This design was run with a modified .lib file in place of the original IHP SG13G2 PDK's. Gate delays, capacitances and power were changed (see the excerpt below), so these are not the results of the original IHP SG13G2. The PDK's .lef, .gds and wire RC files are unchanged.

**src/rtl/debug_controller.sv**
```systemverilog
// UART-driven debug sequencer for the pipelined MIPS datapath: program load, run/step, state dump.
// Optional CYCLE_COUNT_EN appends a saturating enabled-cycle counter as the final dump word.
module debug_controller #(
    parameter int IMEM_AW    = 10,
    parameter int DUMP_WORDS = 33,
    parameter int DUMP_SEL_W = 6
) (
    input  logic                  clk,
    input  logic                  reset,
    input  logic [7:0]            rx_data,
    input  logic                  rx_valid,
    output logic [7:0]            tx_data,
    output logic                  tx_start,
    input  logic                  tx_busy,
    output logic                  pipe_en,
    output logic                  pipe_flush,
    output logic                  imem_we,
    output logic [IMEM_AW-1:0]    imem_addr,
    output logic [31:0]           imem_wdata,
    input  logic                  halt_in,
    output logic [DUMP_SEL_W-1:0] dump_sel,
    input  logic [31:0]           dump_word,
    output logic                  busy
);

`ifdef CYCLE_COUNT_EN
    localparam int NUM_WORDS = DUMP_WORDS + 1;
`else
    localparam int NUM_WORDS = DUMP_WORDS;
`endif
    localparam logic [DUMP_SEL_W-1:0] LAST_SEL = DUMP_SEL_W'(NUM_WORDS - 1);

    typedef enum logic [3:0] {
        IDLE, LD_LEN0, LD_LEN1, LD_DATA, FLUSH, STEP, RUN,
        DUMP_SEL, DUMP_LATCH, DUMP_SEND, DUMP_GAP
    } state_t;

    state_t               state, stateNext;
    logic [7:0]           lenLo;
    logic [15:0]          wordsLeft;
    logic [IMEM_AW-1:0]   addrCnt;
    logic [1:0]           byteCnt;
    logic [31:0]          shiftReg;
    logic                 takeByte, wordDone, sendNow;

    assign pipe_en = (state == RUN && !halt_in) || state == STEP;

    always_ff @(posedge clk or posedge reset) begin
        if (reset) state <= IDLE;
        else       state <= stateNext;
    end

    always_comb begin
        stateNext = state;
        takeByte  = 1'b0;
        wordDone  = 1'b0;
        sendNow   = 1'b0;
        unique case (state)
            IDLE: if (rx_valid) begin
                case (rx_data)
                    8'h4C:   stateNext = LD_LEN0;
                    8'h53:   stateNext = STEP;
                    8'h52:   stateNext = RUN;
                    8'h44:   stateNext = DUMP_SEL;
                    default: stateNext = IDLE;
                endcase
            end
            LD_LEN0: if (rx_valid) stateNext = LD_LEN1;
            LD_LEN1: if (rx_valid) stateNext = ({rx_data, lenLo} == 16'd0) ? FLUSH : LD_DATA;
            LD_DATA: if (rx_valid) begin
                takeByte = 1'b1;
                if (byteCnt == 2'd3) begin
                    wordDone = 1'b1;
                    if (wordsLeft == 16'd1) stateNext = FLUSH;
                end
            end
            FLUSH:      stateNext = IDLE;
            STEP:       stateNext = DUMP_SEL;
            RUN:        if (halt_in) stateNext = DUMP_SEL;
            DUMP_SEL:   stateNext = DUMP_LATCH;
            DUMP_LATCH: stateNext = DUMP_SEND;
            DUMP_SEND: if (!tx_busy) begin
                sendNow   = 1'b1;
                stateNext = DUMP_GAP;
            end
            // byteCnt wraps to 0 after the 4th byte of a word
            DUMP_GAP: begin
                if (byteCnt != 2'd0)          stateNext = DUMP_SEND;
                else if (dump_sel == LAST_SEL) stateNext = IDLE;
                else                           stateNext = DUMP_SEL;
            end
            default: stateNext = IDLE;
        endcase
    end

`ifdef CYCLE_COUNT_EN
    logic [31:0] cycleCnt;

    always_ff @(posedge clk or posedge reset) begin
        if (reset)                         cycleCnt <= '0;
        else if (pipe_flush)               cycleCnt <= '0;
        else if (pipe_en && cycleCnt != '1) cycleCnt <= cycleCnt + 32'd1;
    end
`endif

    always_ff @(posedge clk or posedge reset) begin
        if (reset) begin
            tx_data    <= '0;
            tx_start   <= 1'b0;
            pipe_flush <= 1'b0;
            imem_we    <= 1'b0;
            imem_addr  <= '0;
            imem_wdata <= '0;
            dump_sel   <= '0;
            busy       <= 1'b0;
            lenLo      <= '0;
            wordsLeft  <= '0;
            addrCnt    <= '0;
            byteCnt    <= '0;
            shiftReg   <= '0;
        end else begin
            imem_we    <= 1'b0;
            tx_start   <= 1'b0;
            pipe_flush <= (stateNext == FLUSH);
            busy       <= (stateNext != IDLE);

            if (state == LD_LEN0 && rx_valid) lenLo <= rx_data;
            if (state == LD_LEN1 && rx_valid) begin
                wordsLeft <= {rx_data, lenLo};
                addrCnt   <= '0;
                byteCnt   <= '0;
            end
            if (takeByte) begin
                shiftReg <= {rx_data, shiftReg[31:8]};
                byteCnt  <= byteCnt + 2'd1;
            end
            if (wordDone) begin
                imem_we    <= 1'b1;
                imem_addr  <= addrCnt;
                imem_wdata <= {rx_data, shiftReg[31:8]};
                addrCnt    <= addrCnt + 1'b1;
                wordsLeft  <= wordsLeft - 16'd1;
            end

            if (state == DUMP_LATCH) begin
`ifdef CYCLE_COUNT_EN
                shiftReg <= (dump_sel == DUMP_SEL_W'(DUMP_WORDS)) ? cycleCnt : dump_word;
`else
                shiftReg <= dump_word;
`endif
                byteCnt  <= '0;
            end
            if (sendNow) begin
                tx_data  <= shiftReg[7:0];
                tx_start <= 1'b1;
                shiftReg <= {8'h00, shiftReg[31:8]};
                byteCnt  <= byteCnt + 2'd1;
            end
            if (state == DUMP_GAP && byteCnt == 2'd0)
                dump_sel <= (dump_sel == LAST_SEL) ? '0 : dump_sel + 1'b1;
        end
    end

endmodule
```
**config.mk**
```make
export PLATFORM = ihp-sg13g2
export DESIGN_NAME = debug_controller
export DESIGN_NICKNAME = d
export VERILOG_FILES = /design/src/rtl/debug_controller.sv
export SDC_FILE = /design/constraint.sdc
export NUM_CORES = 1
export LEC_CHECK = 0
export BUFFER_PORTS_ARGS = -buffer_cell sg13g2_buf_2
export CAP_MARGIN = 20
export CELL_PAD_IN_SITES_DETAIL_PLACEMENT = 0
export CELL_PAD_IN_SITES_GLOBAL_PLACEMENT = 2
export CORE_MARGIN = 24
export CORE_UTILIZATION = 25
export CTS_BUF_LIST = sg13g2_buf_4 sg13g2_buf_8
export CTS_CLUSTER_SIZE = 8
export DETAILED_ROUTE_END_ITERATION = 12
export GPL_TIMING_DRIVEN = 1
export HOLD_SLACK_MARGIN = 0.15
export LIB_FILES = /design/modified/sg13g2_stdcell_typ_1p20V_25C.lib
export PLACE_DENSITY_LB_ADDON = 0.2
export SETUP_SLACK_MARGIN = 0.2
export SKIP_CTS_REPAIR_TIMING = 1
export SLEW_MARGIN = 15
export SYNTH_ARGS = -nofsm -noshare
export SYNTH_HDL_FRONTEND = slang
export SYNTH_SLANG_ARGS = --single-unit
```
**constraint.sdc**
```tcl
create_clock -name clk -period 6.12 [get_ports clk]
set_clock_uncertainty 0.1 [all_clocks]
set_input_delay 0.306 -clock clk [delete_from_list [all_inputs] [get_ports clk]]
set_output_delay 0.306 -clock clk [all_outputs]
set_load 0.1 [all_outputs]
```
**ihp-sg13g2_excerpts/config.mk**
```make
# Excerpt of ihp-sg13g2/config.mk
# The design's config.mk overrides what is set with ?=.
export DONT_USE_CELLS += \
sg13g2_lgcp_1 \
sg13g2_sighold \
sg13g2_slgcp_1 \
sg13g2_dfrbp_2
export IO_PLACER_V ?= Metal2
export IO_PLACER_H ?= Metal3
export CORE_MARGIN ?= 17.5
export PLACE_DENSITY ?= 0.65
export MIN_ROUTING_LAYER    ?= Metal2
export MAX_ROUTING_LAYER    ?= Metal5
```
**ihp-sg13g2_excerpts/tech.lef**
```lef
# Excerpt of ihp-sg13g2/lef/sg13g2_tech.lef
LAYER Metal2
  TYPE ROUTING ;
  DIRECTION VERTICAL ;
  PITCH 0.48 ;
  WIDTH 0.20 ;
END Metal2
LAYER Metal3
  TYPE ROUTING ;
  DIRECTION HORIZONTAL ;
  PITCH 0.42 ;
  WIDTH 0.20 ;
END Metal3
LAYER Metal4
  TYPE ROUTING ;
  DIRECTION VERTICAL ;
  PITCH 0.48 ;
  WIDTH 0.20 ;
END Metal4
LAYER Metal5
  TYPE ROUTING ;
  DIRECTION HORIZONTAL ;
  PITCH 0.42 ;
  WIDTH 0.20 ;
END Metal5
# Excerpt of ihp-sg13g2/lef/sg13g2_stdcell.lef
SITE CoreSite
  CLASS CORE ;
  SIZE 0.48 BY 3.78 ;
END CoreSite
```
**ihp-sg13g2_excerpts/setRC.tcl**
```tcl
# Excerpt of ihp-sg13g2/setRC.tcl
# kohm/um and pF/um, for estimates until the routed wires are extracted.
set_layer_rc -layer Metal2 -resistance 2.53519E-03 -capacitance 1.69121E-04
set_layer_rc -layer Metal3 -resistance 1.54329E-03 -capacitance 1.82832E-04
set_layer_rc -layer Metal4 -resistance 6.31424E-04 -capacitance 1.66454E-04
set_layer_rc -layer Metal5 -resistance 6.84051E-04 -capacitance 8.57431E-05
set_wire_rc -signal -resistance 2.07259E-03 -capacitance 1.73072E-04
set_wire_rc -clock -resistance 2.48603E-03 -capacitance 1.44812E-04
```
**ihp-sg13g2_excerpts/modified/cells.lib**
```liberty
/* modified .lib (not the original values) */
/* Excerpt of the modified library that the flow read. It holds, for a selection of cell families,
   the type with the most instances after synthesis of run 1. Some cells of the worst setup path
   after layout of run 1 are included. Some of that path's arcs have their delay table, with only
   the index points near the path's slews and loads. Where several tables fit an arc's edges, the
   slowest sets its delay; tables that set no delay on this path are left out. Further tables are
   examples, with their first few index points only. Everything else is left out. */
/* /design/modified/sg13g2_stdcell_typ_1p20V_25C.lib (modified) */
library (sg13g2_stdcell_typ_1p20V_25C) {
  delay_model : table_lookup;
  capacitive_load_unit (1,pf);
  leakage_power_unit : "1pW";
  time_unit : "1ns";
  voltage_unit : "1V";
  nom_voltage : 1.2;
  power_lut_template (POWER_7x7ds1) {
    variable_1 : input_transition_time;
    variable_2 : total_output_net_capacitance;
  }
  lu_table_template (TIMING_DELAY_7x7ds1) {
    variable_1 : input_net_transition;
    variable_2 : total_output_net_capacitance;
  }
  power_lut_template (passive_POWER_7x1ds1) {
    variable_1 : input_transition_time;
  }
  cell (sg13g2_a22oi_1) {
    area : 10.8486;
    cell_leakage_power : 198.577;
    pin (Y) {
      direction : "output";
      function : "!((A1*A2)+(B1*B2))";
      timing () {
        related_pin : "B1";
        timing_sense : negative_unate;
        timing_type : combinational;
        when : "(A1 * !A2)";
        cell_fall (TIMING_DELAY_7x7ds1) {
          index_1 ("0.0966, 0.174");
          index_2 ("0.001, 0.0234");
          values ( \
            "0.0592172, 0.154495", \
            "0.0734821, 0.183234" \
          );
        }
      }
    }
    pin (A1) {
      direction : "input";
      capacitance : 0.00422091;
    }
    pin (A2) {
      direction : "input";
      capacitance : 0.00421014;
    }
    pin (B1) {
      direction : "input";
      capacitance : 0.0041315;
    }
    pin (B2) {
      direction : "input";
      capacitance : 0.00410093;
    }
  }
  cell (sg13g2_and2_1) {
    area : 9.072;
    cell_leakage_power : 187.15;
    pin (X) {
      direction : "output";
      function : "(A*B)";
      timing () {
        related_pin : "B";
        timing_sense : positive_unate;
        timing_type : combinational;
        cell_rise (TIMING_DELAY_7x7ds1) {
          index_1 ("0.0186, 0.0966, 0.174");
          index_2 ("0.0234, 0.039");
          values ( \
            "0.0810301, 0.106312", \
            "0.0994201, 0.124735", \
            "0.11234, 0.137688" \
          );
        }
      }
    }
    pin (A) {
      direction : "input";
      capacitance : 0.00289852;
    }
    pin (B) {
      direction : "input";
      capacitance : 0.00289118;
    }
  }
  cell (sg13g2_buf_4) {
    area : 14.5152;
    cell_leakage_power : 411.572;
    pin (X) {
      direction : "output";
      function : "A";
    }
    pin (A) {
      direction : "input";
      capacitance : 0.00477577;
    }
  }
  cell (sg13g2_dfrbpq_1) {
    area : 48.9888;
    cell_leakage_power : 821.931;
    pin (Q) {
      direction : "output";
      function : "IQ";
      timing () {
        related_pin : "CLK";
        timing_sense : non_unate;
        timing_type : rising_edge;
        cell_rise (TIMING_DELAY_7x7ds1) {
          index_1 ("0.0186, 0.0966");
          index_2 ("0.0234, 0.039, 0.0648");
          values ( \
            "0.181676, 0.217195, 0.276128", \
            "0.212956, 0.24857, 0.30721" \
          );
        }
      }
    }
    pin (CLK) {
      direction : "input";
      capacitance : 0.00379446;
      internal_power () {
        rise_power (passive_POWER_7x1ds1) {
          index_1 ("0.0186, 0.0966, 0.174");
          values ( \
            "0.0190005, 0.0183361, 0.0183815" \
          );
        }
      }
    }
    pin (D) {
      direction : "input";
      capacitance : 0.00194488;
    }
    pin (RESET_B) {
      direction : "input";
      capacitance : 0.00696872;
    }
    ff (IQ,IQN) {
      clear : "RESET_B'";
      clocked_on : "CLK";
      next_state : "D";
    }
  }
  cell (sg13g2_dlygate4sd3_1) {
    area : 16.3296;
    pin (X) {
      direction : "output";
      function : "A";
      timing () {
        related_pin : "A";
        timing_sense : positive_unate;
        timing_type : combinational;
        cell_fall (TIMING_DELAY_7x7ds1) {
          index_1 ("0.0186, 0.0966");
          index_2 ("0.001, 0.0234");
          values ( \
            "0.315858, 0.384606", \
            "0.353826, 0.422552" \
          );
        }
      }
    }
    pin (A) {
      direction : "input";
      capacitance : 0.00193726;
    }
  }
  cell (sg13g2_inv_1) {
    area : 5.4432;
    cell_leakage_power : 83.7943;
    pin (Y) {
      direction : "output";
      function : "!(A)";
      timing () {
        related_pin : "A";
        timing_sense : negative_unate;
        timing_type : combinational;
        cell_rise (TIMING_DELAY_7x7ds1) {
          index_1 ("0.0186, 0.0966, 0.174");
          index_2 ("0.001, 0.0234, 0.039");
          values ( \
            "0.0156292, 0.0645216, 0.0973841", \
            "0.0302734, 0.096808, 0.13098", \
            "0.0375891, 0.122383, 0.16054" \
          );
        }
      }
    }
    pin (A) {
      direction : "input";
      capacitance : 0.00338359;
    }
  }
  cell (sg13g2_mux2_1) {
    area : 18.144;
    cell_leakage_power : 310.387;
    pin (X) {
      direction : "output";
      function : "(!S*A0)+(S*A1)";
      timing () {
        related_pin : "A0";
        timing_sense : positive_unate;
        timing_type : combinational;
        cell_rise (TIMING_DELAY_7x7ds1) {
          index_1 ("0.0186, 0.0966");
          index_2 ("0.001, 0.0234, 0.039");
          values ( \
            "0.068431, 0.1296, 0.168049", \
            "0.0991918, 0.160649, 0.199182" \
          );
        }
      }
      internal_power () {
        related_pin : "S";
        rise_power (POWER_7x7ds1) {
          index_1 ("0.0186, 0.0966");
          index_2 ("0.001, 0.0234");
          values ( \
            "0.0124352, 0.0129566", \
            "0.01231, 0.012805" \
          );
        }
      }
    }
    pin (A0) {
      direction : "input";
      capacitance : 0.00266933;
    }
    pin (A1) {
      direction : "input";
      capacitance : 0.00276923;
    }
    pin (S) {
      direction : "input";
      capacitance : 0.0048483;
    }
  }
  cell (sg13g2_nand2_1) {
    area : 7.2576;
    cell_leakage_power : 92.62;
    pin (Y) {
      direction : "output";
      function : "!(A*B)";
    }
    pin (A) {
      direction : "input";
      capacitance : 0.00320338;
    }
    pin (B) {
      direction : "input";
      capacitance : 0.00330571;
    }
  }
  cell (sg13g2_nand3b_1) {
    area : 12.7008;
    pin (Y) {
      direction : "output";
      function : "!(!A_N*B*C)";
      timing () {
        related_pin : "C";
        timing_sense : negative_unate;
        timing_type : combinational;
        cell_fall (TIMING_DELAY_7x7ds1) {
          index_1 ("0.0966, 0.174");
          index_2 ("0.001, 0.0234");
          values ( \
            "0.0775517, 0.206525", \
            "0.0927563, 0.230255" \
          );
        }
      }
    }
    pin (A_N) {
      direction : "input";
      capacitance : 0.00246704;
    }
    pin (B) {
      direction : "input";
      capacitance : 0.00330013;
    }
    pin (C) {
      direction : "input";
      capacitance : 0.00331872;
    }
  }
  cell (sg13g2_nor2_1) {
    area : 7.2576;
    cell_leakage_power : 82.9235;
    pin (Y) {
      direction : "output";
      function : "!(A+B)";
      timing () {
        related_pin : "A";
        timing_sense : negative_unate;
        timing_type : combinational;
        cell_rise (TIMING_DELAY_7x7ds1) {
          index_1 ("0.0186, 0.0966");
          index_2 ("0.001, 0.0234");
          values ( \
            "0.0226519, 0.0933752", \
            "0.0354297, 0.110182" \
          );
        }
      }
    }
    pin (A) {
      direction : "input";
      capacitance : 0.00431777;
    }
    pin (B) {
      direction : "input";
      capacitance : 0.00414507;
    }
  }
  cell (sg13g2_o21ai_1) {
    area : 9.072;
    cell_leakage_power : 105.111;
    pin (Y) {
      direction : "output";
      function : "!((A1+A2)*B1)";
      timing () {
        related_pin : "A2";
        timing_sense : negative_unate;
        timing_type : combinational;
        cell_rise (TIMING_DELAY_7x7ds1) {
          index_1 ("0.0186, 0.0966, 0.174");
          index_2 ("0.001, 0.0234");
          values ( \
            "0.0286571, 0.106018", \
            "0.0430697, 0.123476", \
            "0.0531856, 0.14053" \
          );
        }
      }
      internal_power () {
        related_pin : "B1";
        rise_power (POWER_7x7ds1) {
          index_1 ("0.0186, 0.0966, 0.174");
          index_2 ("0.001, 0.0234, 0.039");
          values ( \
            "0.00252016, 0.0032844, 0.00327306", \
            "0.00229194, 0.00293317, 0.00299116", \
            "0.00251259, 0.00271791, 0.00292082" \
          );
        }
      }
    }
    pin (A1) {
      direction : "input";
      capacitance : 0.00377614;
    }
    pin (A2) {
      direction : "input";
      capacitance : 0.00374147;
    }
    pin (B1) {
      direction : "input";
      capacitance : 0.00359479;
    }
  }
  cell (sg13g2_or4_1) {
    area : 14.5152;
    cell_leakage_power : 99.2872;
    pin (X) {
      direction : "output";
      function : "(A+B+C+D)";
      timing () {
        related_pin : "A";
        timing_sense : positive_unate;
        timing_type : combinational;
        cell_rise (TIMING_DELAY_7x7ds1) {
          index_1 ("0.0186, 0.0966");
          index_2 ("0.001, 0.0234");
          values ( \
            "0.036477, 0.0740831", \
            "0.0597402, 0.0972637" \
          );
        }
      }
    }
    pin (A) {
      direction : "input";
      capacitance : 0.00263961;
    }
    pin (B) {
      direction : "input";
      capacitance : 0.00254709;
    }
    pin (C) {
      direction : "input";
      capacitance : 0.00251368;
    }
    pin (D) {
      direction : "input";
      capacitance : 0.00242994;
    }
  }
  cell (sg13g2_xnor2_1) {
    area : 14.5152;
    cell_leakage_power : 276.569;
    pin (Y) {
      direction : "output";
      function : "!(A^B)";
      timing () {
        related_pin : "A";
        timing_sense : non_unate;
        timing_type : combinational;
        cell_rise (TIMING_DELAY_7x7ds1) {
          index_1 ("0.0186, 0.0966");
          index_2 ("0.001, 0.0234, 0.039");
          values ( \
            "0.0359014, 0.123034, 0.182389", \
            "0.0540789, 0.144265, 0.20386" \
          );
        }
      }
    }
    pin (A) {
      direction : "input";
      capacitance : 0.00567801;
    }
    pin (B) {
      direction : "input";
      capacitance : 0.00513919;
    }
  }
}
```
(results with the modified .lib)
## Yosys cells after proc, flatten, opt, wreduce, memory -nomap -nowiden

Cells that the tools add are included.

| word-level totals | value |
|---|---|
| register bits | 132 |
| input port bits | 45 |
| output and inout port bits | 61 |
| word-level logic and storage cells | 83 |

| operators by class | value |
|---|---|
| add/subtract/negate cells | 4 |
| equality and inequality tests | 17 |
| muxes and demuxes | 34 |
| reduce and logical (&&, ||, !) cells | 14 |

Operators with widths:

| operator | count |
|---|---|
| 32-bit two-way mux | 3 |
| 4-bit case mux with 10 select lines | 1 |
| 4-bit two-way mux | 9 |
| 8-bit by 7-bit equality test with 1-bit output, second input constant | 4 |
| 16-bit two-way mux | 2 |
| 10-bit two-way mux | 2 |
| 16-bit by 1-bit equality test with 1-bit output, second input constant | 1 |
| 4-bit by 3-bit equality test with 1-bit output, second input constant | 4 |
| 16-bit logical NOT | 1 |
| 16-bit by 1-bit subtractor with 16-bit output, second input constant | 1 |
| 4-bit equality test, second input constant | 3 |
| 3-bit case mux with 4 select lines | 1 |
| 10-bit by 1-bit adder with 10-bit output, second input constant | 1 |
| 1-bit two-way mux | 9 |
| 4-bit by 2-bit equality test with 1-bit output, second input constant | 2 |
| 2-bit two-way mux | 4 |
| 4-bit nonzero test | 2 |
| 6-bit by 1-bit adder with 6-bit output, second input constant | 1 |
| 6-bit equality test, second input constant | 1 |
| 3-bit two-way mux | 2 |
| 6-bit two-way mux | 1 |
| 4-bit by 1-bit equality test with 1-bit output, second input constant | 1 |
| 1-bit logical AND | 4 |
| 4-bit logical NOT | 1 |
| 7 further kinds | 8 |

## Logic depth before layout (Yosys ltp)

Gate-level depths: netlist of run 1.

| logic depth | value |
|---|---|
| word-level depth | 6 |
| mapped depth | 9 |
| mapped depth without buffers | 6 |

## Worst setup path after synthesis of run 1

No wires, ideal clock.

| timing | value |
|---|---|
| path type | in2reg |
| start point | input rx_valid |
| end point | register imem_addr[1] |
| setup time | 0.101 ns |
| arrival time | 0.966 ns |
| required time | 5.919 ns |
| slack | 4.952 ns |
| cell stages on the path | 8 |
| path buffers | 4 |
| cells stage by stage | buf_8 -> and3_1 -> nand4_1 -> buf_4 -> inv_8 -> buf_16 -> buf_4 -> mux2_1 |

| on the way | value |
|---|---|
| longest elaborated chain between the ends | 2 |

RTL lines:

| what | RTL line | source |
|---|---|---|
| start: declaration | 11 | `input logic rx_valid,` |
| 1-bit two-way mux | 70 | `LD_DATA: if (rx_valid) begin` |
| 1-bit two-way mux | 58 | `unique case (state)` |
| end signal: assignment | 139 | `imem_addr <= addrCnt;` |
| end: declaration | 18 | `output logic [IMEM_AW-1:0] imem_addr,` |

No other way between the ends.
A chain may end at the register's enable or synchronous reset.

## Worst setup path in the final report of run 1

| timing | value |
|---|---|
| start point | register state[1] |
| end point | register shiftReg[25] |

| on the way | value |
|---|---|
| longest elaborated chain between the ends | 3 |
| elaborated cells between the ends (all ways) | 8 |
| those cells by class | eq/ne: 3; mux: 4; reduce/logical: 1 |

RTL lines:

| what | RTL line | source |
|---|---|---|
| start: declaration | 38 | `state_t state, stateNext;` |
| start signal: assignment | 50 | `else state <= stateNext;` |
| 4-bit by 2-bit equality test with 1-bit output, or another cell as far along | 58 |  |
| 1-bit two-way mux / 32-bit two-way mux (equally long branches) | 58, 145 |  |
| 3-bit nonzero test (no source line) / 32-bit two-way mux (equally long branches) | -- |  |
| end signal: assignment | 134 | `shiftReg <= {rx_data, shiftReg[31:8]};` |
| end signal: assignment | 149 | `shiftReg <= dump_word;` |
| end signal: assignment | 156 | `shiftReg <= {8'h00, shiftReg[31:8]};` |
| end: declaration | 43 | `logic [31:0] shiftReg;` |

Several ways; a longest one is shown, not always the timed one.

## The excerpt's cells in the synthesized netlist of run 1

Instances and area:

| library cell | count | total area (um^2) |
|---|---|---|
| dfrbpq_1 | 132 | 6466.5 |
| mux2_1 | 104 | 1887.0 |
| o21ai_1 | 45 | 408.2 |
| nand2_1 | 39 | 283.0 |
| nor2_1 | 16 | 116.1 |
| inv_1 | 16 | 87.1 |
| buf_4 | 14 | 203.2 |
| a22oi_1 | 13 | 141.0 |
| and2_1 | 9 | 81.6 |
| xnor2_1 | 5 | 72.6 |
| nand3b_1 | 4 | 50.8 |
| or4_1 | 3 | 43.5 |
| types not in the excerpt (24) | 141 | 1531.4 |
| all cells | 541 | 11372.2 |

## Cell delays on the worst setup path of the routed design of run 1

With extracted wires. A load is pins plus wire; the timer also models wire resistance, so a delay can differ from the table's value at that load.

| start of the path | value |
|---|---|
| path type | reg2reg |
| clock arrival at the launching flip-flop | 0.2789 ns |

Arc by arc:

| library cell | pins | transitions | wire delay to the input (ns) | input transition (ns) | output load (pF) | arc delay (ns) | output arrival (ns) |
|---|---|---|---|---|---|---|---|
| dfrbpq_1 | CLK->Q | rise->rise | 0.0000 | 0.0264 | 0.0393 | 0.2206 | 0.4995 |
| buf_1 | A->X | rise->rise | 0.0004 | 0.1347 | 0.0414 | 0.1846 | 0.6845 |
| nand3b_1 | C->Y | rise->fall | 0.0002 | 0.1532 | 0.0045 | 0.1099 | 0.7946 |
| o21ai_1 | B1->Y | fall->rise | 0.0000 | 0.0689 | 0.0180 | 0.0538 | 0.8484 |
| and2_1 | B->X | rise->rise | 0.0002 | 0.1015 | 0.0381 | 0.1238 | 0.9724 |
| buf_1 | A->X | rise->rise | 0.0003 | 0.0937 | 0.0458 | 0.1851 | 1.1578 |
| buf_1 | A->X | rise->rise | 0.0006 | 0.1686 | 0.0523 | 0.2190 | 1.3774 |
| buf_1 | A->X | rise->rise | 0.0017 | 0.1917 | 0.0422 | 0.1992 | 1.5783 |
| a22oi_1 | B1->Y | rise->fall | 0.0006 | 0.1560 | 0.0031 | 0.0800 | 1.6589 |
| dlygate4sd3_1 | A->X | fall->fall | 0.0000 | 0.0601 | 0.0051 | 0.3487 | 2.0076 |
| o21ai_1 | A2->Y | fall->rise | 0.0000 | 0.0376 | 0.0027 | 0.0381 | 2.0457 |

| end of the path | value |
|---|---|
| arrival time | 2.0458 ns |
| required time | 6.2088 ns |
| slack | 4.1630 ns |

(results with the modified .lib)
==> metrics.txt, run 1 <==
num rows between 50 and 60; final setup fails 0; startpoint types flip-flop; Worst R2R Start state[1]$_DFF_PP0_; Worst Setup SP state[1]$_DFF_PP0_; Synth Register Bits roughly 130; max-fanout violation count 1; Initial Util between 20% and 30%; FF-to-FF End shiftReg[25]$_DFFE_PP0P_; Seq/Total Area, Yosys roughly 57%; Vias between 4000 and 5000; number of diodes 0; Metal2 Wirelength 13900 um; setup TNS 0 ps; DRT Pass-1 Iters 4; total global-route track usage just over 5%; global route overflow 0; fin nets between 800 and 900; first-pass GRT wire length 38890 um; leakage power between 1500 and 2000 nW; chip height between 200 and 300 um; CTS Buf Count just under 50; worst hold margin around 130 ps; syn_nets 586; PwrDens 330.3 nW/um^2; Finished Cell Area 14170 sq um; Synth Instances about 540; critical path peak fanout 8; Worst-path clk slew approximately 30 ps; relative slew slack ~81%; violated checks fanout limit; sw power approximately 1.0 mW; unrepaired setup endpoints after global routing false; DRC viols 0; Cell variety after synth 36; CP Capture Point shiftReg[25]$_DFFE_PP0P_; clk root buf buf_8; largest net degree at the start of global routing 17; Logic pwr share approximately a fifth; initial antenna violation count 0; Worst VDD drop about 2.5 mV; num ports ~110; Syn Area/Cell around 21 sq um; Arr. time, crit path approximately 2000 ps; cells on worst reg2reg path 10; CTS tree built; ys flop type dfrbpq_1; Seq pwr share 59.6%; Max Fclk around 0.51 GHz; Hold WC Path Type flip-flop to flip-flop; Syn. warnings 1; Crit. End Element flip-flop; Yosys top cell by area dfrbpq_1; Die W about 260 um; Antenna Nets Post-Route 0; Max Slew Vio Count 0; Die ar. approximately 68000 sq um; Synth Cell Area 11370 sq um; R2R setup slack roughly 4200 ps; RD Place Congestion between 0.5 and 0.6; fin crit share 31.98%; Post-synth top cells dfrbpq_1, mux2_1, o21ai_1; Net Sw Frac around 22%; routed wl Metal4 around 210 um; Power Total ~4.7 mW; clock insertion delay at the later pin of the skew report slightly below 300 ps; Yosys top cell area share between 50% and 60%; DR WL Metal3 between 10000 and 15000 um; Max-Cap Viols 0; share of layout cells above drive strength 1 about a fifth; H-Tree Level Count 5; clock power share just over 20%; crit path time final 1957 ps; Clock Path Buffers 3; DR top layer Metal4; number of global-route vias before repair 5014; worst slew pin tran about 470 ps; HPWL after DPL about 20000 um; area growth from synthesis to layout 24.60%; Via-to-Cell Ratio 6.252; WS Path Type flip-flop to flip-flop; CORE AREA roughly 44000 sq um; Area contributors post-synth dfrbpq_1, mux2_1, o21ai_1; WP data required slightly above 6000 ps; Initial DRC Count between 200 and 250; drt total wl around 27000 um; placement-stage cell area about 12000 sq um; status finished, violations left; Tap Count 0; most common cell in the netlist dfrbpq_1; Sink Count approximately 130; Hold Vio Cnt, Final 0; Routed WL per cell roughly 35 um; Buffers on Ports ~110; total internal power around 3.7 mW
## placed cells by master (no fill, tap or decap), types with 4 or more instances in the layout
master,instances
dfrbpq_1,132
buf_2,105
mux2_1,104
buf_1,53
buf_8,49
dlygate4sd3_1,47
o21ai_1,45
nand2_1,39
nand3_1,32
inv_1,20
nor2_1,16
a22oi_1,13
nor3_1,12
a21oi_1,11
nand4_1,10
and2_1,9
nor4_1,9
nor2b_1,7
a21o_1,7
nand2b_1,6
xnor2_1,5
nand3b_1,4
and4_1,4
## cell families after synthesis
logic type                Yosys count  synth area share, %
xor gates and xnor gates            7               0.8935
muxes                             104                16.59
DFF                               132                56.86
buffers and inverters              53                5.185
AOI/OAI and AO/OA                  80                7.000
and+or+nand+nor                   165                13.47
## routing by layer
layer,vias to the layer above,track usage [%]
Metal3,47,8.633
Metal2,2237,11.97
Metal5,-,0
Metal4,0,0.03144
Metal1,2486,-
## power groups by stage
stage,clock network (mW),logic [mW],registers (mW)
2_1_floorplan,0,0.461,3.05
3_3_place_gp,0,0.886,2.81
3_5_place_dp,0,0.887,2.81
4_1_cts,0.981,0.892,2.80
5_1_grt,1.03,0.980,2.82
6_report,0.968,0.923,2.79
## flip-flops by register name, summed over array words and instances (netlist names), 6 cells and up
name	flops
lenLo	8
imem_wdata	32
imem_addr	10
shiftReg	32
tx_data	8
dump_sel	6
wordsLeft	16
addrCnt	10
## critical path, cell delays in order, from the launching register on
cell,delay [ps]
dfrbpq_1,220
buf_1,180
nand3b_1,110
o21ai_1,50
and2_1,120
buf_1,190
buf_1,220
buf_1,200
a22oi_1,80
dlygate4sd3_1,350
o21ai_1,40
## area by class of cell
| type | count | area [sq um] |
|---|---|---|
| clock buffers | 49 | 1156 |
| fillers | 2884 | 30140 |
| multi-input cells | 356 | 4316 |
| repair buffers | 205 | 2105 |
| clock inverters | 4 | 21.77 |
| inverters | 17 | 105.2 |
| flip-flops and latches | 132 | 6467 |
## worst min path at each step
stage                              from                       end  depth (start not counted)
5_1_grt                      rx_data[0]      lenLo[0]$_DFFE_PP0P_                          2
2_1_floorplan    addrCnt[5]$_DFFE_PP0P_    addrCnt[5]$_DFFE_PP0P_                          2
4_1_cts                    dump_word[1]   shiftReg[1]$_DFFE_PP0P_                          2
6_report           lenLo[3]$_DFFE_PP0P_      lenLo[3]$_DFFE_PP0P_                          2
3_3_place_gp   imem_addr[8]$_DFFE_PP0P_  imem_addr[8]$_DFFE_PP0P_                          2
3_5_place_dp   imem_addr[8]$_DFFE_PP0P_  imem_addr[8]$_DFFE_PP0P_                          2
## through the flow
stage / util [%] / setup slack, ps / cells
2_1_floorplan: - / 3272 / 541
3_3_place_gp: 27.59 / 4257 / 663
3_5_place_dp: 27.59 / 4207 / 663
4_1_cts: 30.25 / 4335 / 716
5_1_grt: 31.98 / 4068 / 763
6_report: 31.98 / 4163 / 763
No activity file was read; power rests on OpenSTA's default activity.
==> run 2, diff against run 1 <==
- clock period: 6.12 -> 1.8 ns (I/O delays scaled with it)
(results with the modified .lib)
==> metrics.txt, run 2 (synthesized netlist as in run 1, its figures left out) <==
status finished, violations left; violated checks fanout limit; WP data required 1890 ps (-4320 ps); placement-stage cell area 12350 sq um (+1.0%); multi-input logic area 4316 sq um (unchanged); Routed WL per cell 34.41 um (-1.0%); Hold Vio Cnt, Final 0 (unchanged); leakage power 1699 nW (-0.37%); GRT Metal3 Usage 9.000% (+0.37 points); Sink Count 132 (unchanged); worst slew pin tran 407.4 ps (-63.71 ps); DRT Pass-1 Iters 4 (unchanged); fin nets 826 (+2.5%); drt total wl 26950 um (+1.6%); Clock Path Buffers 3 (unchanged); num ports 106 (unchanged); num rows 55 (unchanged); Via-to-Cell Ratio 6.225 (-0.43%); largest net degree at the start of global routing 17 (unchanged); most frequent cells in the layout dfrbpq_1, buf_2, mux2_1; setup TNS 0 ps (unchanged); Fill cells 2866 (-0.62%); GR peak layer Metal2; final setup fails 0 (unchanged); CTS tree built; CORE AREA 44310 sq um (unchanged); Worst-path clk slew 20 ps (about the same); first-pass GRT wire length 39780 um (+2.3%); most common cell after layout, fill and taps aside dfrbpq_1; biggest regs imem_wdata: 32 flops, shiftReg: 32 flops, wordsLeft: 16 flops; Max-Cap Viols 0 (unchanged); Initial Util 25.67% (unchanged); PwrDens 1107 nW/um^2 (+240%); initial antenna violation count 0 (unchanged); Max Fclk 0.6863 GHz (+34%); Tap Count 0 (unchanged); Hold WC Path Type flip-flop to flip-flop; RD Place Congestion 0.5294 (about the same); chip height 261.3 um (unchanged); unrepaired setup endpoints after global routing false; Die ar. 68270 sq um (unchanged); fin crit share 80.95% (+49 points); global route overflow 0 (unchanged); number of global-route vias before repair 5195 (+3.6%); Finished Cell Area 14380 sq um (+1.5%); relative slew slack 83.75% (+2.5 points); Vias 4874 (+2.2%); Crit. End Element flip-flop; Initial DRC Count 171 (-17%); Max Slew Vio Count 0 (unchanged); share of layout cells above drive strength 1 21.33% (+0.23 points); H-Tree Level Count 5 (unchanged); area growth from synthesis to layout 26.42%; total global-route track usage 5.193% (+0.11 points); clock insertion delay at the later pin of the skew report 290 ps (about the same); WS Path Type flip-flop to flip-flop; Metal4 Resource Use GR 0.01886% (-0.013 points); DRC viols 0 (unchanged); Worst VDD drop 13.02 mV (+410%); CTS Buf Count 49 (unchanged); clk root buf buf_8; max-fanout violation count 1 (unchanged); register area 6467 sq um (unchanged); grt Metal2 use 12.03% (+0.057 points); startpoint types flip-flop; Buffers on Ports 105 (unchanged); Arr. time, crit path 1540 ps (-510 ps); Antenna Nets Post-Route 0 (unchanged); crit path time final 1457 ps (-499.9 ps); HPWL after DPL 20490 um (+1.3%); number of diodes 0 (unchanged); critical path peak fanout 8 (unchanged); Die W 261.3 um (unchanged)
## run 2: cell count changes in the layout (fill, tap and decap cells not counted), sizes merged
cell	before	now
dlygate4sd3	47	52
buf	207	222
## run 2: path summary, 6_finish.rpt
check                                    startpoint                         end  slack, ps  cells after the start
max in group asynchronous                     reset   imem_wdata[3]$_DFFE_PP0P_        750                      6
max                              state[1]$_DFF_PP0_    shiftReg[29]$_DFFE_PP0P_        340                      8
max reg2reg                      state[1]$_DFF_PP0_    shiftReg[29]$_DFFE_PP0P_        340                      8
min in group asynchronous                     reset  imem_wdata[31]$_DFFE_PP0P_        260                      3
min reg2reg                shiftReg[25]$_DFFE_PP0P_    shiftReg[25]$_DFFE_PP0P_        130                      2
min                        shiftReg[25]$_DFFE_PP0P_    shiftReg[25]$_DFFE_PP0P_        130                      2
## run 2: layout make-up
| class | count | area share [%] |
|---|---|---|
| sequential | 132 | 44.98 |
| clock inverter | 4 | 0.1514 |
| inverter | 17 | 0.7446 |
| timing repair buffer | 225 | 16.07 |
| clock buffer | 49 | 8.039 |
| multi-input combinational | 356 | 30.02 |
## run 2: power breakdown
part / total [mW] / internal, mW / switching, mW
combinational: 3.15 / 1.35 / 1.80
sequential: 9.48 / 9.01 / 0.464
clock: 3.29 / 2.10 / 1.19
total: 15.9 / 12.5 / 3.45
## run 2: per-stage QoR
step           setup slack (ps)  hold WS, ps  total power [mW]  instances  utilization [%]
2_1_floorplan             282.6        59.15             11.90        541                -
3_3_place_gp              427.9        119.2             12.57        678            27.87
3_5_place_dp              401.9        122.1             12.59        678            27.87
4_1_cts                   395.0       -155.0             15.91        731            30.53
5_1_grt                   259.8        150.6             16.39        783            32.45
6_report                  343.0        132.1             15.91        783            32.45
## run 2: critical path: stages, from the launching register on
cell and delay, ps:
dfrbpq_1 210, buf_1 180, nand3b_1 120, o21ai_1 60
and2_1 90, buf_1 140, a22oi_1 80, dlygate4sd3_1 350
o21ai_1 40
## run 2: routing by layer
layer	vias up	wire, um
Metal5	-	0
Metal4	0	509
Metal3	52	12850
Metal2	2291	13590
Metal1	2531	-
==> run 3, diff against run 2 <==
- clock period: 1.8 -> 1.3 ns (I/O delays scaled with it)
(results with the modified .lib)
==> metrics.txt, run 3 (synthesized netlist as in run 1, its figures left out) <==
Hold WC Path Type input pin to flip-flop; biggest regs imem_wdata: 32 flops, shiftReg: 32 flops, wordsLeft: 16 flops; global route overflow 0 (unchanged); Initial DRC Count 190 (+11%); clock insertion delay at the later pin of the skew report 300 ps (about the same); largest net degree at the start of global routing 17 (unchanged); Max-Cap Viols 0 (unchanged); leakage power 1673 nW (-1.5%); worst hold margin 40.18 ps (-91.96 ps); Routed WL per cell 32.43 um (-5.8%); Die W 261.3 um (unchanged); DRC viols 0 (unchanged); Power Total 22.41 mW (+41%); multi-input logic area 4373 sq um (+1.3%); unrepaired setup endpoints after global routing true; CTS tree built; crit path time final 1094 ps (-362.8 ps); fin nets 886 (+7.3%); Die ar. 68270 sq um (unchanged); max-fanout violation count 1 (unchanged); PwrDens 1465 nW/um^2 (+32%); pre-CTS setup slack 121.6 ps (-280.3 ps); area growth from synthesis to layout 34.52%; DRT Pass-1 Iters 4 (unchanged); most frequent cells in the layout dfrbpq_1, buf_2, mux2_1; Hold Vio Cnt, Final 0 (unchanged); clock power share 20.4% (-0.3 points); fin crit share 84.17% (+3.2 points); Finished Cell Area 15300 sq um (+6.4%); Antenna Nets Post-Route 0 (unchanged); num rows 55 (unchanged); chip height 261.3 um (unchanged); RD Place Congestion 0.5312 (+0.34%); Fill cells 2836 (-1.0%); Worst VDD drop 15.35 mV (+18%); fin cells 843 (+7.7%); Worst-path clk slew 20 ps (about the same); drt total wl 27340 um (+1.5%); setup TNS 0 ps (unchanged); HPWL after DPL 20590 um (+0.47%); violated checks fanout limit; clk root buf buf_8; status finished, violations left; startpoint types flip-flop; Max Fclk 0.9139 GHz (+33%); Initial Util 25.67% (unchanged); Logic pwr share 21.1% (+1.3 points); Sink Count 132 (unchanged); CTS Buf Count 49 (unchanged); CORE AREA 44310 sq um (unchanged); relative slew slack 89.82% (+6.1 points); Buffers on Ports 105 (unchanged); register area 6477 sq um (+0.17%); placed cells 687 (+1.3%); sw power 4.869 mW (+41%); number of global-route vias before repair 5135 (-1.2%); initial antenna violation count 0 (unchanged); worst slew pin tran 255.3 ps (-152.1 ps); number of diodes 0 (unchanged); Tap Count 0 (unchanged); WS Path Type flip-flop to flip-flop; most common cell after layout, fill and taps aside dfrbpq_1; final setup fails 0 (unchanged); Max Slew Vio Count 0 (unchanged); Via-to-Cell Ratio 6.042 (-2.9%); share of layout cells above drive strength 1 24.67% (+3.3 points); critical path peak fanout 8 (unchanged); WP data required 1390 ps (-500 ps); Clock Path Buffers 3 (unchanged); total global-route track usage 5.219% (+0.026 points); first-pass GRT wire length 39640 um (-0.34%); fin util 34.53% (+2.1 points); Arr. time, crit path 1190 ps (-350 ps); total internal power 17.53 mW (+41%); H-Tree Level Count 5 (unchanged); placement-stage cell area 12520 sq um (+1.4%); Vias 5093 (+4.5%); num ports 106 (unchanged); Crit. End Element flip-flop; Final Worst Setup Slack 205.8 ps (-137.2 ps); Net Sw Frac 21.73% (+0.031 points); Seq pwr share 58.6% (-1.0 points)
==> run 3: power groups by stage <==
stage,clock [mW],sequential (mW),combinational [mW]
after floorplan,0,14.3,2.17
after CTS,4.64,13.1,4.34
after global placement,0,13.2,4.32
after global routing,4.84,13.3,5.01
final,4.57,13.1,4.72
after detailed placement,0,13.2,4.32
==> run 3: final cells by class <==
type                       instances  share of cell area (%)
clock inverter                     4                  0.1423
inverter                          17                  0.7234
multi-input combinational        356                   28.58
sequential                       132                   42.34
clock buffer                      49                   7.555
timing repair buffer             285                   20.66
==> run 3: worst max-delay path: stages, from the launching register on <==
cell      delay, ps
dfrbpq_1        150
and3_1           80
nand4_1         150
buf_8           120
inv_8            30
buf_1           100
buf_4           130
mux2_1          150
==> run 3: final timing paths <==
path,startpoint,end,slack (ps),cells after the start
worst max-delay path,byteCnt[0]$_DFFE_PP0P_,imem_wdata[4]$_DFFE_PP0P_,210,7
worst min-delay path,rx_valid,state[0]$_DFF_PP0_,40,6
max in group asynchronous,reset,imem_wdata[20]$_DFFE_PP0P_,420,5
worst min register to register,shiftReg[28]$_DFFE_PP0P_,shiftReg[28]$_DFFE_PP0P_,130,2
worst max register to register,byteCnt[0]$_DFFE_PP0P_,imem_wdata[4]$_DFFE_PP0P_,210,7
min in group asynchronous,reset,lenLo[5]$_DFFE_PP0P_,230,3
==> run 3: metal layers <==
layer   part of all wire [%]  wire (um)  GRT usage, %  vias to the layer above
Metal3                    47      12940         9.040                       47
Metal5                     0          0             0                        -
Metal4                   1.3        345             0                        0
Metal2                    51      14050         12.12                     2399
Metal1                     -          -             -                     2647
